--- src/rtl/sos_chain_ctrl.sv ---
// sos_chain_ctrl: sequencer and double-buffered coefficient store for a biquad cascade.
// On each sample_trig the sections fire in order, each advancing on its stage_done.
// A hung stage aborts the sample (timeout_err). A sample_trig that arrives mid-chain is
// dropped (overrun). Coefficient commits are deferred until the chain is idle.
// Optional feature macro: SOS_CTRL_BYPASS_EN (per-stage bypass mask, stage_bypass_o port).
module sos_chain_ctrl #(
    parameter int unsigned STAGES = 2,
    parameter int unsigned CW     = 16,
    parameter int unsigned TMO    = 64
) (
    input  logic                 clk_i,
    input  logic                 reset_i,
    input  logic                 sample_trig_i,
    output logic [STAGES-1:0]    stage_trig_o,
    input  logic [STAGES-1:0]    stage_done_i,
    input  logic                 cfg_we_i,
    input  logic [2:0]           cfg_stage_i,
    input  logic [2:0]           cfg_sel_i,
    input  logic [CW-1:0]        cfg_data_i,
    input  logic                 cfg_commit_i,
    input  logic                 cfg_clr_i,
    output logic [STAGES*CW-1:0] coef_b0_o,
    output logic [STAGES*CW-1:0] coef_b1_o,
    output logic [STAGES*CW-1:0] coef_b2_o,
    output logic [STAGES*CW-1:0] coef_a1_o,
    output logic [STAGES*CW-1:0] coef_a2_o,
    output logic [STAGES*CW-1:0] coef_gain_o,
`ifdef SOS_CTRL_BYPASS_EN
    output logic [STAGES-1:0]    stage_bypass_o,
`endif
    output logic                 busy_o,
    output logic                 sample_valid_o,
    output logic                 commit_pend_o,
    output logic                 overrun_o,
    output logic                 timeout_err_o
);

    localparam int unsigned IW  = (STAGES > 1) ? $clog2(STAGES) : 1;
    localparam int unsigned TCW = $clog2(TMO);
    localparam int unsigned NC  = 6;  // b0, b1, b2, a1, a2, gain
    localparam logic [CW-1:0] B0_RST   = CW'(1) << (CW - 2);
    localparam logic [CW-1:0] GAIN_RST = CW'(1);

    typedef enum logic [1:0] {
        S_IDLE,
        S_FIRE,
        S_WAIT
    } state_t;

    state_t            state_q;
    logic [IW-1:0]     idx_q;
    logic [TCW-1:0]    tmo_cnt_q;
    logic [STAGES-1:0] stage_trig_q;
    logic              busy_q;
    logic              sample_valid_q;
    logic              commit_pend_q;
    logic              overrun_q;
    logic              timeout_err_q;
    logic [CW-1:0]     shadow_q [STAGES][NC];
    logic [CW-1:0]     active_q [STAGES][NC];
`ifdef SOS_CTRL_BYPASS_EN
    logic [STAGES-1:0] byp_shadow_q;
    logic [STAGES-1:0] byp_active_q;
`endif

    logic              chain_busy_c;
    logic              idle_copy_c;
    logic [STAGES-1:0] start_mask_c;
    logic [STAGES-1:0] run_mask_c;
    logic              first_hit_c;
    logic [IW-1:0]     first_idx_c;
    logic              next_hit_c;
    logic [IW-1:0]     next_idx_c;
    logic              cur_done_c;
    logic              last_done_c;
    logic              tmo_hit_c;
    logic              ret_idle_c;
    logic              copy_c;

    // Stage selection (skipping bypassed stages), chain end, timeout and commit decisions
    always_comb begin
        chain_busy_c = (state_q != S_IDLE);
        idle_copy_c  = !chain_busy_c && cfg_commit_i;
`ifdef SOS_CTRL_BYPASS_EN
        run_mask_c   = byp_active_q;
        start_mask_c = idle_copy_c ? byp_shadow_q : byp_active_q;
`else
        run_mask_c   = '0;
        start_mask_c = '0;
`endif
        first_hit_c = 1'b0;
        first_idx_c = '0;
        for (int i = STAGES - 1; i >= 0; i--) begin
            if (!start_mask_c[i]) begin
                first_hit_c = 1'b1;
                first_idx_c = IW'(i);
            end
        end
        next_hit_c = 1'b0;
        next_idx_c = '0;
        for (int i = STAGES - 1; i >= 0; i--) begin
            if (i > int'(idx_q) && !run_mask_c[i]) begin
                next_hit_c = 1'b1;
                next_idx_c = IW'(i);
            end
        end
        cur_done_c  = stage_done_i[idx_q];
        last_done_c = chain_busy_c && cur_done_c && !next_hit_c;
        tmo_hit_c   = chain_busy_c && !cur_done_c && (tmo_cnt_q == TCW'(TMO - 1));
        ret_idle_c  = last_done_c || tmo_hit_c;
        copy_c      = idle_copy_c || (ret_idle_c && (commit_pend_q || cfg_commit_i));
    end

    // Sequencer FSM, coefficient store, sticky flags
    always_ff @(posedge clk_i or posedge reset_i) begin
        if (reset_i) begin
            state_q        <= S_IDLE;
            idx_q          <= '0;
            tmo_cnt_q      <= '0;
            stage_trig_q   <= '0;
            busy_q         <= 1'b0;
            sample_valid_q <= 1'b0;
            commit_pend_q  <= 1'b0;
            overrun_q      <= 1'b0;
            timeout_err_q  <= 1'b0;
            for (int s = 0; s < STAGES; s++) begin
                for (int k = 0; k < NC; k++) begin
                    shadow_q[s][k] <= (k == 0) ? B0_RST : (k == 5) ? GAIN_RST : '0;
                    active_q[s][k] <= (k == 0) ? B0_RST : (k == 5) ? GAIN_RST : '0;
                end
            end
`ifdef SOS_CTRL_BYPASS_EN
            byp_shadow_q <= '0;
            byp_active_q <= '0;
`endif
        end else begin
            stage_trig_q   <= '0;
            sample_valid_q <= 1'b0;

            case (state_q)
                S_IDLE: begin
                    if (sample_trig_i) begin
                        if (first_hit_c) begin
                            state_q      <= S_FIRE;
                            idx_q        <= first_idx_c;
                            tmo_cnt_q    <= '0;
                            stage_trig_q <= STAGES'(1) << first_idx_c;
                            busy_q       <= 1'b1;
                        end else begin
                            sample_valid_q <= 1'b1;
                        end
                    end
                end
                default: begin
                    if (cur_done_c) begin
                        if (next_hit_c) begin
                            state_q      <= S_FIRE;
                            idx_q        <= next_idx_c;
                            tmo_cnt_q    <= '0;
                            stage_trig_q <= STAGES'(1) << next_idx_c;
                        end else begin
                            state_q        <= S_IDLE;
                            busy_q         <= 1'b0;
                            sample_valid_q <= 1'b1;
                        end
                    end else if (tmo_hit_c) begin
                        state_q <= S_IDLE;
                        busy_q  <= 1'b0;
                    end else begin
                        state_q   <= S_WAIT;
                        tmo_cnt_q <= tmo_cnt_q + TCW'(1);
                    end
                end
            endcase

            if (cfg_we_i) begin
                for (int s = 0; s < STAGES; s++) begin
                    for (int k = 0; k < NC; k++) begin
                        if (int'(cfg_stage_i) == s && int'(cfg_sel_i) == k) begin
                            shadow_q[s][k] <= cfg_data_i;
                        end
                    end
`ifdef SOS_CTRL_BYPASS_EN
                    if (int'(cfg_stage_i) == s && int'(cfg_sel_i) == 6) begin
                        byp_shadow_q[s] <= cfg_data_i[0];
                    end
`endif
                end
            end

            if (copy_c) begin
                for (int s = 0; s < STAGES; s++) begin
                    for (int k = 0; k < NC; k++) begin
                        active_q[s][k] <= shadow_q[s][k];
                    end
                end
`ifdef SOS_CTRL_BYPASS_EN
                byp_active_q <= byp_shadow_q;
`endif
            end

            commit_pend_q <= ret_idle_c ? 1'b0 : (commit_pend_q | (chain_busy_c & cfg_commit_i));
            overrun_q     <= (overrun_q & ~cfg_clr_i) | (sample_trig_i & chain_busy_c);
            timeout_err_q <= (timeout_err_q & ~cfg_clr_i) | tmo_hit_c;
        end
    end

    // Flatten active coefficients onto the per-stage packed buses
    always_comb begin
        for (int s = 0; s < STAGES; s++) begin
            coef_b0_o[s*CW +: CW]   = active_q[s][0];
            coef_b1_o[s*CW +: CW]   = active_q[s][1];
            coef_b2_o[s*CW +: CW]   = active_q[s][2];
            coef_a1_o[s*CW +: CW]   = active_q[s][3];
            coef_a2_o[s*CW +: CW]   = active_q[s][4];
            coef_gain_o[s*CW +: CW] = active_q[s][5];
        end
    end

`ifdef SOS_CTRL_BYPASS_EN
    assign stage_bypass_o = byp_active_q;
`endif
    assign stage_trig_o   = stage_trig_q;
    assign busy_o         = busy_q;
    assign sample_valid_o = sample_valid_q;
    assign commit_pend_o  = commit_pend_q;
    assign overrun_o      = overrun_q;
    assign timeout_err_o  = timeout_err_q;

endmodule
--- config.mk ---
export PLATFORM = asap7
export DESIGN_NAME = sos_chain_ctrl
export DESIGN_NICKNAME = d
export VERILOG_FILES = /design/src/rtl/sos_chain_ctrl.sv
export SDC_FILE = /design/constraint.sdc
export NUM_CORES = 1
export LEC_CHECK = 0
export ABC_AREA = 1
export BUFFER_PORTS_ARGS = -buffer_cell BUFx4_ASAP7_75t_R
export CORE_MARGIN = 0.5
export CORE_UTILIZATION = 35
export CORNER = TC
export CTS_CLUSTER_SIZE = 16
export DETAILED_ROUTE_END_ITERATION = 10
export MAX_ROUTING_LAYER = M5
export PLACE_DENSITY = 0.52
export SETUP_SLACK_MARGIN = 40.0
export SYNTH_ARGS = -nofsm -noshare
export SYNTH_HDL_FRONTEND = slang
export SYNTH_SLANG_ARGS = --single-unit
export TNS_END_PERCENT = 20
--- constraint.sdc ---
# times in ps, capacitances in fF
create_clock -name clk_i -period 3670 [get_ports clk_i]
set_clock_uncertainty 5 [all_clocks]
set_input_delay 183.5 -clock clk_i [delete_from_list [all_inputs] [get_ports clk_i]]
set_output_delay 183.5 -clock clk_i [all_outputs]
set_load 1 [all_outputs]
# Word-level counts from Yosys, hierarchy flattened
# Cells that the tools add are included.
[classes]
add_sub_neg = 1
order_cmp = 2
eq_ne = 11
shifts = 1
mux = 30
n_bitwise = 8
n_reduce_logical = 46
[op_table]
columns = ["op", "count"]
rows = [
  ["6-bit 2-to-1 mux", 5],
  ["2-bit AND reduction", 12],
  ["1-bit logical AND", 18],
  ["1-bit 2-to-1 mux", 18],
  ["2-bit 2-to-1 mux", 7],
  ["3-bit == test (second input constant)", 4],
  ["3-bit by 2-bit inequality test with 1-bit output (second input constant)", 3],
  ["3-bit AND reduction", 3],
  ["6-bit by 1-bit adder with 6-bit output (second input constant)", 1],
  ["3-bit by 2-bit == test with 1-bit output (second input constant)", 2],
  ["6-bit == test (second input constant)", 1],
  ["3-bit logical NOT", 2],
  ["2-bit nonzero test", 3],
  ["1-bit AND", 4],
  ["1-bit logical NOT", 3],
  ["1-bit logical OR", 3],
  ["1-bit OR", 3],
  ["3-bit nonzero test", 1],
  ["2-bit logical NOT", 1],
  ["1-bit by 2-bit < comparator with 1-bit output (second input constant)", 1],
  ["2-bit inequality test (second input constant)", 1],
  ["1-bit by 1-bit left shift with 2-bit output (first input constant)", 1],
  ["1-bit > comparator (first input constant)", 1],
  ["1-bit NOT", 1],
]
[word_totals]
reg_bits = 400
inputBits = 30
out_inout_bits = 199
elab_cells = 132

# Depth between registers and ports, before layout
# Gate-level depths: netlist of run 1.
[depth]
depth_word = 8
ltp_mapped = 8
depth_no_buf = 6

# Worst setup path after synthesis of run 1
# Ideal clock, no wire load.
[synth_timing]
path_type = "input -> register"
startpoint = "input port cfg_stage_i[2]"
endpoint = "register shadow_q[101] (netlist bit)"
setup_time_ps = 18.9
arrival_time_ps = 363.7
required_ps = 3646.1
slack_ps = 3282.5
path_stages = 8
n_path_buf = 2
cell_sequence = "INVx1 > AND3x1 > NAND2x1 > OR2x2 > BUFx2 > BUFx2 > NAND2x1 > OA21x2"
[synth_between]
elab_chain_len = 3
[synth_lines]
columns = ["item", "line_no", "rtl"]
rows = [
  ["start, declared", "17", "input logic [2:0] cfg_stage_i,"],
  ["3-bit logical NOT", "179", "if (int'(cfg_stage_i) == s && int'(cfg_sel_i) == k) begin"],
  ["1-bit logical AND", "179", ""],
  ["2-bit AND reduction (no source line)", "-", ""],
  ["end signal, assigned by index", "128", "shadow_q[s][k] <= (k == 0) ? B0_RST : (k == 5) ? GAIN_RST : '0;"],
  ["end signal, assigned by index", "180", "shadow_q[s][k] <= cfg_data_i;"],
  ["end, declared", "59", "logic [CW-1:0] shadow_q [STAGES][NC];"],
]
# No other way between the ends.
# A chain may end at the register's enable or synchronous reset.

# Worst setup path in the final report of run 1
[layout_timing]
startpoint = "input port cfg_commit_i"
endpoint = "register active_q (netlist bit coef_b2_o[19])"
[layout_between]
elab_chain_len = 3
word_cells_on_any_way = 4
cone_classes = "reduce/logical (4)"
[layout_lines]
columns = ["item", "line_no", "rtl"]
rows = [
  ["start, declared", "20", "input logic cfg_commit_i,"],
  ["1-bit logical OR", "111", "copy_c = idle_copy_c || (ret_idle_c && (commit_pend_q || cfg_commit_i));"],
  ["1-bit logical AND", "111", ""],
  ["1-bit logical OR (*)", "111", ""],
  ["end signal, assigned by index", "129", "active_q[s][k] <= (k == 0) ? B0_RST : (k == 5) ? GAIN_RST : '0;"],
  ["end signal, assigned by index", "194", "active_q[s][k] <= shadow_q[s][k];"],
  ["end, declared", "60", "logic [CW-1:0] active_q [STAGES][NC];"],
]
# Mark *: on every way between the ends. The rest lies on a longest branch, timed or not.

==> results, run 1 <==
- The run finished with clean final reports.
- The critical setup path kind is input port to flop.
- Setup repair after global routing left no endpoint under its margin.
- In the global route stage, overall resource usage came out at 0.1113.
- At the later pin of the worst-skew pair, clock insertion delay measures 100 ps.
- The final antenna-violating net count is 0.
- Along the worst path, the maximum fanout reaches 73.
- Of the available clock period, the critical path in the final layout requires 0.1760.
- The M2 layer usage reported by global route is 0.2056.
- The type of the worst min-delay path is flop to flop.
- For this configuration, the core starts out at a cell density of 0.3517.
- The die covers 897.5 µm².
- Using the TritonRoute via totals, the vias-per-cell ratio works out to 6.355.
- After floorplanning, the core was sized to cover 834.6 µm².
- The part of the total power dissipated in the clock network is 0.158.
- Setup violations remaining at the end of the flow were counted as 0.
- In this run the critical register-to-register path is captured at coef_b2_o[19].
- The root buffer cell chosen for the clock tree is BUFx8.
- For this design the total switching power over the nets is between 200 and 250 µW.
- The number of buffers between clock root and the deepest sink is 3.
- around 230 I/O pins were placed.
- The mapped cell area is 293.5 µm².
- The count of cell types in the netlist is 25.
- The post-layout utilization of the core is 0.4071.
- The power density over the cells is 1785 nW/µm².
- From bottom edge to top edge, the die measures approximately 30 µm.
- The first-iteration detailed-routing DRC count is 313.
- Relative to the synthesized area, the layout overhead comes to 15.78%.
- The part of the total power dissipated in sequential elements is 0.340.
- The post-synthesis register bit count is 400.
- After clock tree synthesis, the clock-pin slew on the worst setup and hold paths is 14 ps.
- In this run the number of cells on the critical path is 10.
- The start point of the worst min-delay path is busy_o.
- On the critical path, the stage with the largest delay is an instance of BUFx3.
- The post-layout instance count excluding filler cells is 2776.
- For this run, the top clock speed supported by timing is ~1.5 GHz.
- At the end of routability-driven placement, the weighted congestion stood at ~0.57.
- For this run the aggregate overflow at the end of global routing stands at 0.
- After detailed routing, the average wire length per cell comes to 2.277 µm.
- The worst setup path is launched from an input port.
- The floorplan row count is roughly 110.
- The critical path goes through BUFx4 > INVx1 > NOR2x1 > BUFx6f > AOI21x1 > BUFx6f > BUFx3 > BUFx6f > NAND2x1 > NAND2x1.
- The end point of the most critical hold path is busy_o.
- The hold violation total from the final report is 0.
- Among the stages of the critical path, the cell type that occurs most often is BUFx6f.
- For the worst setup path, the data arrival time is around 700 ps.
- The clock buffer count from CTS is 28.
- The average instance area after synthesis is 0.1497 µm².
- The number of global-route vias before repair is 16557.
- The number of cells on the worst reg-to-reg path is 9.
- The global-route track usage on M4 is 0.02243.
- The number of max-slew violations in the final report is 0.
- Final hold analysis gives a worst-case slack of 54.11 ps.
- Entering global routing, the biggest net connects 80 pins.
- The switching portion of total power is 0.3779.
- The pin slew with the least headroom to its limit is 258.3 ps.
- At the worst endpoint, the required time is 3738 ps.
- For this run, the number of Yosys warnings is 1.
- Together, buffers and inverters on the worst path number 6.
- The number of remaining DRC errors is 0.
- In this run, post-CTS repair resized a total of 0 instances.
- The clock drives 400 sinks.
- The combinational fraction of design power is 0.502.
- Synthesis handed over a netlist of 1961 instances.
- The total half-perimeter wirelength after legalization and detailed placement is 4016 µm.
- The total power is 606.7 µW.
- In the final timing run, aggregate negative setup slack is 0 ps.
- In this run the critical register-to-register path is launched from state_q[1].
- Max-cap violations in this run came to 0.
- The peak per-stage delay on the critical path is 103 ps.
- The kind of capture point of the worst setup path is a flop.
- The count of hold buffers inserted by post-cts repair is 0.
- The clock period could shrink to 646.1 ps.
- The setup check on the worst reg-to-reg path leaves a slack of roughly 3000 ps.
- The global-route layer with the greatest usage is M2.
- The number of antenna diodes is 0.
- Across the VDD grid, the largest voltage drop is 663.4 µV.
- Of the synthesized area, sequential elements account for 0.5166.
- Across all layers, the routed design uses 17641 vias.
- The width of the die is 29.96 µm.
- The total wire length is roughly 6300 µm.
- The number of instances on the worst hold path is 1.
- The first global-routing pass estimated 9648 µm of wire.
- The CTS H-tree depth is 1.
- The analysis attributes to cell leakage a power of 234.1 nW.
- The M3 track demand over resource is 0.1744.
- The length of the first detailed-routing pass in iterations is 2.
- The count of buffers added on input and output ports is between 200 and 250.
- TritonCTS built the clock tree.
- Broken down by cell family, the worst path's largest delay share belongs to buffers and inverters.
- For this run, the post-layout net count is between 2000 and 3000.
- Once placement completed, the tool counted placed cells totaling around 2700.
- The internal power of the cells totals 377.2 µW.
- In this run the tightest slew margin relative to its limit is 0.1929.
- The share of post-route cells with drive strength above 1 is 0.2763.
- Post-CTS timing repair inserted 0 buffers for setup.
==> worst max-delay path by stage <==
stage	startpoint	to	slack, ps
global placement	cfg_commit_i	coef_b2_o[19]	2926
finish	cfg_commit_i	coef_b2_o[19]	3024
global route	cfg_commit_i	coef_b2_o[19]	3009
detailed placement	cfg_commit_i	coef_b2_o[22]	2932
floorplan	reset_i	coef_b0_o[14]	1953
CTS	cfg_commit_i	coef_b2_o[19]	3036
==> logic make-up (layout without fill, tap and decap cells) <==
logic type | count (synthesis) | in the layout | share of synthesized area
xor gates and xnor gates | 4 | 4 | 0.002186
buffers and inverters | 538 | 686 | 0.1058
AOI/OAI and AO/OA | 400 | 400 | 0.1499
DFF | 400 | 400 | 0.5166
other | 1 | 400 | 0.0001490
and+or+nand+nor | 618 | 618 | 0.2254
==> worst reg2reg max path, delay by kind of cell, from the launching register on <==
| family | cells | stage delay, ps |
|---|---|---|
| buf+inv | 4 | 363 |
| simple gates | 4 | 121 |
| flops | 1 | 64 |
| compound gates | 1 | 45 |
==> power by group through the flow <==
stage	Clock [mW]	Combinational (mW)	Sequential, mW
global route	0.102	0.321	0.208
global placement	0	0.306	0.209
floorplan	0	0.238	0.211
finish	0.0961	0.305	0.206
detailed placement	0	0.307	0.209
CTS	0.0982	0.308	0.206
==> per-layer routing <==
| metal | vias to the layer above | wire, µm | part of all wire |
|---|---|---|---|
| M1 | 6455 | - | - |
| M2 | 10289 | 2543 | 0.40 |
| M3 | 733 | 3129 | 0.49 |
| M4 | 164 | 466 | 0.074 |
| M5 | 0 | 183 | 0.029 |
| M6 | 0 | 0 | 0 |
| M7 | - | 0 | 0 |
==> placed cells by master (no fill, tap or decap), drive strengths merged, types with 2 or more instances in the layout <==
master     instances
DFFASRHQN        400
OA21             194
TIEHI            400
INV              411
AND3               3
NOR2              11
AOI21              2
OAI22              4
OR2               12
XOR2               2
OR3                7
OAI21            196
XNOR2              2
AND2               2
BUF              275
NAND2            582
==> state kept, by name, indices dropped and copies added, names as in the netlist, 2 cells and up <==
name and count:
coef_b2_o 32, coef_b0_o 32, coef_gain_o 32, state_q 2, stage_trig_o 2, tmo_cnt_q 6
coef_b1_o 32, shadow_q 192, coef_a1_o 32, coef_a2_o 32
==> cells in the mapped netlist, drive strengths merged <==
cell | n | share of area
DFFASRHQN | 400 | 0.52
NAND3 | 1 | 0.00099
BUF | 127 | 0.045
XOR2 | 2 | 0.0011
AND3 | 3 | 0.00089
OAI22 | 4 | 0.0020
OR2 | 12 | 0.0036
AO22 | 1 | 0.00045
XNOR2 | 2 | 0.0011
INV | 411 | 0.061
OA21 | 194 | 0.067
NOR2 | 11 | 0.0037
NAND2 | 582 | 0.21
OR3 | 7 | 0.0021
AOI21 | 2 | 0.00079
AOI211 | 1 | 0.00060
AND2 | 2 | 0.00060
TIEHI | 1 | 0.00015
OAI21 | 196 | 0.078
AO21 | 1 | 0.00030
AO32 | 1 | 0.00040
==> final cells by class <==
cell class	count	area [µm²]
clock buffer	29	8.865
timing repair buffer	246	25.19
fill	4093	494.8
sequential	400	151.6
inverter	411	18.02
tap	268	7.815
tie	400	17.50
multi-input combinational	1022	110.8
==> stage by stage <==
step | worst slack (ps) | cell area, µm²
floorplan | 1953 | 311.0
global placement | 2926 | 331.0
detailed placement | 2932 | 331.0
CTS | 3036 | 339.8
global route | 3009 | 339.8
finish | 3024 | 339.8
Power figures use the tool's default switching activity.
==> run 2: changes to the inputs <==
==> constraint.sdc (replaced) <==
# times in ps, capacitances in fF
create_clock -name clk_i -period 660 [get_ports clk_i]
set_clock_uncertainty 5 [all_clocks]
set_input_delay 33 -clock clk_i [delete_from_list [all_inputs] [get_ports clk_i]]
set_output_delay 33 -clock clk_i [all_outputs]
set_load 1 [all_outputs]
==> run 2 against run 1 <==
Sequential share of layout area decreased by 0.77 points. Critical path depth decreased by 4. Register-to-register slack got worse by 2800 ps. Clock power increased to 5.6 times the previous value. Sequential power increased to 5.6 times the previous value. Die area unchanged. Worst setup slack got worse by 2800 ps. Total power increased to 5.6 times the previous value. Clock-buffer cell count unchanged. Combinational power increased to 5.6 times the previous value. Critical path type is now flop to flop. Critical endpoint is now coef_a2_o[11]. Highest routed layer unchanged.
==> results, run 2 (same netlist as run 1, synthesis figures left out) <==
- The clock buffer count from CTS is 28.
- The kind of capture point of the worst setup path is a flop.
- The clock net sink count is 400.
- The worst setup path is of the flop to flop kind.
- The number of fill cells in the layout is 4187.
- The number of top-level pins is 229.
- The type of the worst min-delay path is input port to asynchronous set/reset pin.
- The post-layout utilization of the core is 0.4143.
- Ranked by flip-flop count, first place goes to shadow_q.
- The largest net degree at the start of global routing is 96.
- After legalization and detailed placement, the total HPWL measured ~4100 µm.
- The final critical-path share of the clock period is 0.6780.
- The worst ir drop on vdd is 3579 µV.
- The total power is around 3.4 mW.
- At the pin with the least slew margin, the transition time is 317.5 ps.
- The core area is ~830 µm².
- Setup repair after global routing left no endpoint under its margin.
- In this run the remaining antenna-violating nets after routing total 0.
- Summing over every cut layer, the via total after detailed routing is 18240.
- Setup violations remaining at the end of the flow were counted as 0.
- Buffers placed on the I/O ports in this run total approximately 230.
- TritonCTS built the clock tree.
- The wire length per cell after detailed routing is 2.303 µm.
- The total grt overflow is 0.
- The register with the most flip-flops in the layout has 192 of them.
- The first global-routing pass estimated between 9000 and 10000 µm of wire.
- Dividing total power by cell area gives a power density of ~10000 nW/µm².
- For the final routed database, the setup TNS stands at 0 ps.
- At the end of routability-driven placement, the weighted congestion stood at roughly 0.58.
- The biggest fanout along the worst timing path is 95.
- The clock latency on the worst-skew pair is 100 ps.
- The length of the first detailed-routing pass in iterations is 3.
- The area growth from synthesis to layout is 17.81%.
- The area enclosed by the die boundary is 897.5 µm².
- The first-iteration detailed-routing DRC count is 374.
- The number of max-slew violations in the final report was 0.
- The master cell of the clock root buffer is BUFx8.
- The smallest clock period supported by the final layout is computed as 447.5 ps.
- The CTS H-tree depth is 1.
- The total of cells resized after clock tree synthesis is 0.
- Max-cap violations in this run came to 0.
- After detailed routing, the number of remaining DRC violations is 0.
- The maximum clock frequency is 2.235 GHz.
- The post-layout instance count excluding filler cells is 2851.
- The count of hold buffers inserted by post-cts repair is 63.
- The total instance count after detailed placement is 2755.
- 0 antenna diodes ended up in the layout.
- The clock transition at the registers of the reported paths is 16 ps.
- The hold violation total from the final report is 0.
- The most common cell after layout, fill and taps aside is INVx1.
- The via density per instance is 6.398.
- For this run, the total global-route usage over all layers was measured as 0.1159.
- STA puts the critical path data arrival time at 517 ps.
- The number of global-route vias before repair came to 16856.
- The initial utilization of the core area, before any placement, comes to 0.3517.
- The final layout contains 2614 nets.
- In the layout the commonest cells are INVx1, DFFASRHQNx1, TIEHIx1, NAND2x1, BUFx4.
- The number of post-CTS setup repair buffers is 0.
- The number of buffers between clock root and the deepest sink is 3.
- In this run the tightest slew margin relative to its limit is 0.007725.
- Of the cells placed in the final design, the portion with a size suffix greater than 1 is 0.2973.
- The initialized floorplan defines 107 standard-cell rows.
- The run finished with clean final reports.
- Data on the critical path is required at its endpoint by 730 ps.
- The worst setup path is launched from a flop.
- The die is 29.96 µm tall.
- The total wire length is between 6000 and 7000 µm.
- The width of the die is 29.96 µm.
- The analysis attributes to cell leakage a power of approximately 240 nW.
[run 2: power breakdown]
group	internal, mW	leakage [nW]	switching [mW]
Clock	0.285	14.0	0.251
Combinational	0.763	150	0.945
Sequential	1.05	76.5	0.0912
Total	2.10	241	1.29
[run 2: cell type report]
cell class                 instances  area, µm²  area share
sequential                       400      151.6      0.4385
multi-input combinational       1022      110.8      0.3204
timing repair buffer             321      31.07     0.08985
inverter                         411      18.12     0.05241
tie                              400      17.50     0.05060
clock buffer                      29      8.865     0.02564
tap                              268      7.815     0.02260
[run 2: critical path: stages (launching register included)]
cell	delay (ps)
DFFASRHQNx1	63
NAND2x2	23
NOR2x1	21
BUFx3	82
BUFx10	74
OAI21x1	38
NAND2x2	17
[run 2: path summary, 6_finish.rpt]
path	startpoint	endpoint	slack, ps	depth (start not counted)
worst max-delay path	state_q[0]	coef_a2_o[11]	213	6
min in group clk_i	cfg_data_i[3]	shadow_q[115]	7	4
max in group asynchronous	reset_i	shadow_q[94]	444	6
worst max register to register	state_q[0]	coef_a2_o[11]	213	6
worst min-delay path	reset_i	shadow_q[149]	4	5
worst min register to register	busy_o	busy_o	53	1
[run 2: metrics by stage]
| step | setup slack, ps | cell area (µm²) | hold WS (ps) |
|---|---|---|---|
| final | 212.5 | 345.8 | 4.336 |
| after global placement | 249.8 | 332.0 | 56.00 |
| after CTS | 236.1 | 345.5 | 0.7745 |
| after detailed placement | 240.8 | 332.0 | 52.33 |
| after global routing | 202.9 | 345.8 | 0.1300 |
| after floorplan | 108.3 | 311.0 | 33.09 |
[run 2: routing by layer]
metal / up-vias / GRT usage / wire length, µm
M1: 6605 / - / -
M2: 10671 / 0.2147 / 2654
M3: 787 / 0.1855 / 3283
M4: 177 / 0.01981 / 483
M5: 0 / 0.01414 / 145
M6: 0 / - / 0
M7: - / - / 0
==> run 3: changes to the inputs <==
--- a/config.mk
+++ b/config.mk
@@ -13,7 +13,7 @@
 export CTS_CLUSTER_SIZE = 16
 export DETAILED_ROUTE_END_ITERATION = 10
 export MAX_ROUTING_LAYER = M5
-export PLACE_DENSITY = 0.52
+export PLACE_DENSITY = 0.54
 export SETUP_SLACK_MARGIN = 40.0
 export SYNTH_ARGS = -nofsm -noshare
 export SYNTH_HDL_FRONTEND = slang
==> constraint.sdc (replaced) <==
# times in ps, capacitances in fF
create_clock -name clk_i -period 370 [get_ports clk_i]
set_clock_uncertainty 5 [all_clocks]
set_input_delay 18.5 -clock clk_i [delete_from_list [all_inputs] [get_ports clk_i]]
set_output_delay 18.5 -clock clk_i [all_outputs]
set_load 1 [all_outputs]
==> run 3 against run 2 <==
Clock power increased by 78%. First-iteration DRC count is 2.4% lower. Critical path depth did not move. Highest routed layer unchanged. Maximum frequency is 38% higher. Worst setup slack got worse by 170 ps. Sequential share of layout area shrank 0.39 points.
==> results, run 3 (same netlist as run 1, synthesis figures left out) <==
- The end point of the most critical hold path is shadow_q[64].
- VDD sags by at most 5513 µV.
- The starting density of the core is 0.3517.
- The worst endpoint required time is 450 ps.
- Clock latency on the worst-skew pair, taken at its later pin, is 101 ps.
- The start point of the worst min-delay path is cfg_stage_i[0].
- In the detailed route, the total length drawn on M4 is 449 µm.
- Counting cells, the worst reg-to-reg path comes to 6.
- The post-route M2 wirelength is 2670 µm.
- The number of max-slew violations in the final report was 0.
- Routability-driven placement finished with a final weighted congestion of between 0.5 and 0.6.
- In this run the number of H-tree levels came out at 1.
- Using the TritonRoute via totals, the vias-per-cell ratio works out to ~6.3.
- The clock transition at the registers of the reported paths is ~15 ps.
- For this run, the post-layout net count is 2640.
- For this design the ratio of total power to cell area is 17370 nW/µm².
- 0 antenna diodes ended up in the layout.
- The routed design uses between 3000 and 4000 µm of M3 wire.
- In this run, the number of DRC markers left after iteration 0 of detailed routing was 365.
- For the pin with the worst max-slew slack, the measured transition is roughly 230 ps.
- For this run, the total global-route usage over all layers was measured as 0.1126.
- The critical setup path kind is flop to flop.
- The share of post-route cells with drive strength above 1 is 0.3043.
- The post-layout utilization of the core is 0.4180.
- The number of global-route vias before repair was approximately 17000.
- The run finished with clean final reports.
- The worst path buffer plus inverter count is 2.
- Setup repair after global routing could not meet its margin everywhere.
- Across all layers, the routed design uses approximately 18000 vias.
- The type of the worst min-delay path is input port to flop.
- After legalization and detailed placement, the total HPWL measured around 4300 µm.
- In the layout the commonest cells are INVx1, DFFASRHQNx1, TIEHIx1, NAND2x1, BUFx4.
- The TritonCTS clock tree is done.
- Power comes to 6.059 mW.
- The biggest fanout along the worst timing path is 52.
- Summed over all failing endpoints, the final setup total negative slack is 0 ps.
- Counting along the longest clock path gives a buffer depth of 3.
- Measured along the x axis, the die boundary spans 29.96 µm.
- In this run, CTS created clock tree buffers numbering 28.
- The setup check on the worst reg-to-reg path leaves a slack of approximately 45 ps.
- The kind of capture point of the worst setup path is a flop.
- The post-layout minimum cycle time is 325.4 ps.
- The slowest library cell on the worst path is DFFASRHQNx1.
- The signal arrival time at the worst endpoint is about 400 ps.
- CTS saw 400 sinks.
- The pre-antenna-repair detailed-routing pass consisted of 4 iterations.
- The die span in y is 29.96 µm.
- The register containing the most flip-flops in the final layout is shadow_q.
- STA classifies the critical path startpoint as a flop.
- The most common cell type on the critical path is NAND2x2.
- The tool flagged a number of max-cap violations equal to 0.
- The number of top-level pins is 229.
- The area growth from synthesis to layout is 18.86%.
- The floorplan row count is 107.
- Buffers placed on the I/O ports in this run total 228.
- The core area is 834.6 µm².
- The endpoint identified for the worst register-to-register timing path is coef_b2_o[2].
- The largest net degree at the start of global routing is slightly below 80.
- In this design, the largest share of critical-path delay is due to buffers and inverters.
- In this run the critical register-to-register path is launched from state_q[1].
- The global-route wire length before repair is between 9000 and 10000 µm.
- The largest single stage delay on the critical path is 65 ps.
- The hold violation total from the final report came to 0.
- The total grt overflow is 0.
- After detailed routing, the average wire length per cell comes to between 2 and 2.5 µm.
- Setup violations remaining at the end of the flow were counted as 0.
- The most common cell after layout, fill and taps aside is INVx1.
- The register with the most flip-flops in the layout has between 150 and 200 of them.
- The headroom to the max-slew limit is 0.2851.
- The critical path goes through NAND2x2 > NOR2x1 > BUFx10 > BUFx12f > OAI21x1 > NAND2x2.
- The final antenna-violating net count is 0.
- Static timing analysis puts the maximum clock frequency at 3.073 GHz.
- Counting instances, the worst hold path has a depth of 4.
- The area enclosed by the die boundary is about 900 µm².
- The leakage power summed over all cells is around 250 nW.
- Summed over all layers, the routed wires come to 6388 µm.
- The tree is rooted in a BUFx8.
- The final critical-path share of the clock period is 0.8794.
- The number of remaining DRC errors is 0.
run 3: changes by cell type in the layout (fill, tap and decap cells not counted), sizes merged:
| cell | before | now |
|---|---|---|
| BUF | 350 | 376 |
run 3: worst max path at each step:
stage,end,slack (ps),depth (start not counted),from
after floorplan,coef_b0_o[14],51,1,reset_i
after global placement,coef_b2_o[31],40,8,tmo_cnt_q[0]
after detailed placement,coef_b2_o[15],32,8,tmo_cnt_q[0]
after CTS,coef_b2_o[23],44,8,tmo_cnt_q[3]
after global routing,coef_a2_o[4],36,7,state_q[1]
final,coef_b2_o[2],45,6,state_q[1]
run 3: repair_timing:
item	CTS	global route
hold buffers	61	1
pin swaps	0	9
gates resized for setup	1	1
hold endpoints to repair	452	1
setup buffers	4	4
cloned	0	0
setup endpoints to repair	75	49
run 3: report_power, final:
group          internal, mW  switching [mW]
clock                 0.508           0.444
sequential             1.88           0.161
combinational          1.37            1.69
run 3: worst reg2reg max path, stage by stage (launching register included):
cell         delay, ps
DFFASRHQNx1         65
NAND2x2             32
NOR2x1              26
BUFx10              39
BUFx12f             63
OAI21x1             70
NAND2x2             11
run 3: layer usage:
| layer | vias to the layer above | track usage | part of all wire |
|---|---|---|---|
| M7 | - | - | 0 |
| M6 | 0 | - | 0 |
| M5 | 0 | 0.01342 | 0.022 |
| M4 | 170 | 0.01706 | 0.070 |
| M3 | 776 | 0.1754 | 0.49 |
| M2 | 10591 | 0.2170 | 0.42 |
| M1 | 6657 | - | - |
run 3: per-stage QoR:
step	area [µm²]	hold WS, ps	worst slack, ps	instances
floorplan	311.2	18.59	51.16	2360
global placement	334.7	30.37	40.05	2778
detailed placement	334.7	32.14	31.50	2778
CTS	348.4	0.8209	43.70	2872
global route	348.9	3.223	35.99	2877
finish	348.9	2.653	44.62	2877
run 3: area by class of cell:
class	count	area (µm²)
Clock buffer	29	8.865
Fill cell	4205	485.8
Inverter	411	18.12
Multi-Input combinational cell	1022	110.8
Sequential cell	400	151.6
Tap cell	268	7.815
Tie cell	400	17.50
Timing Repair Buffer	347	34.15
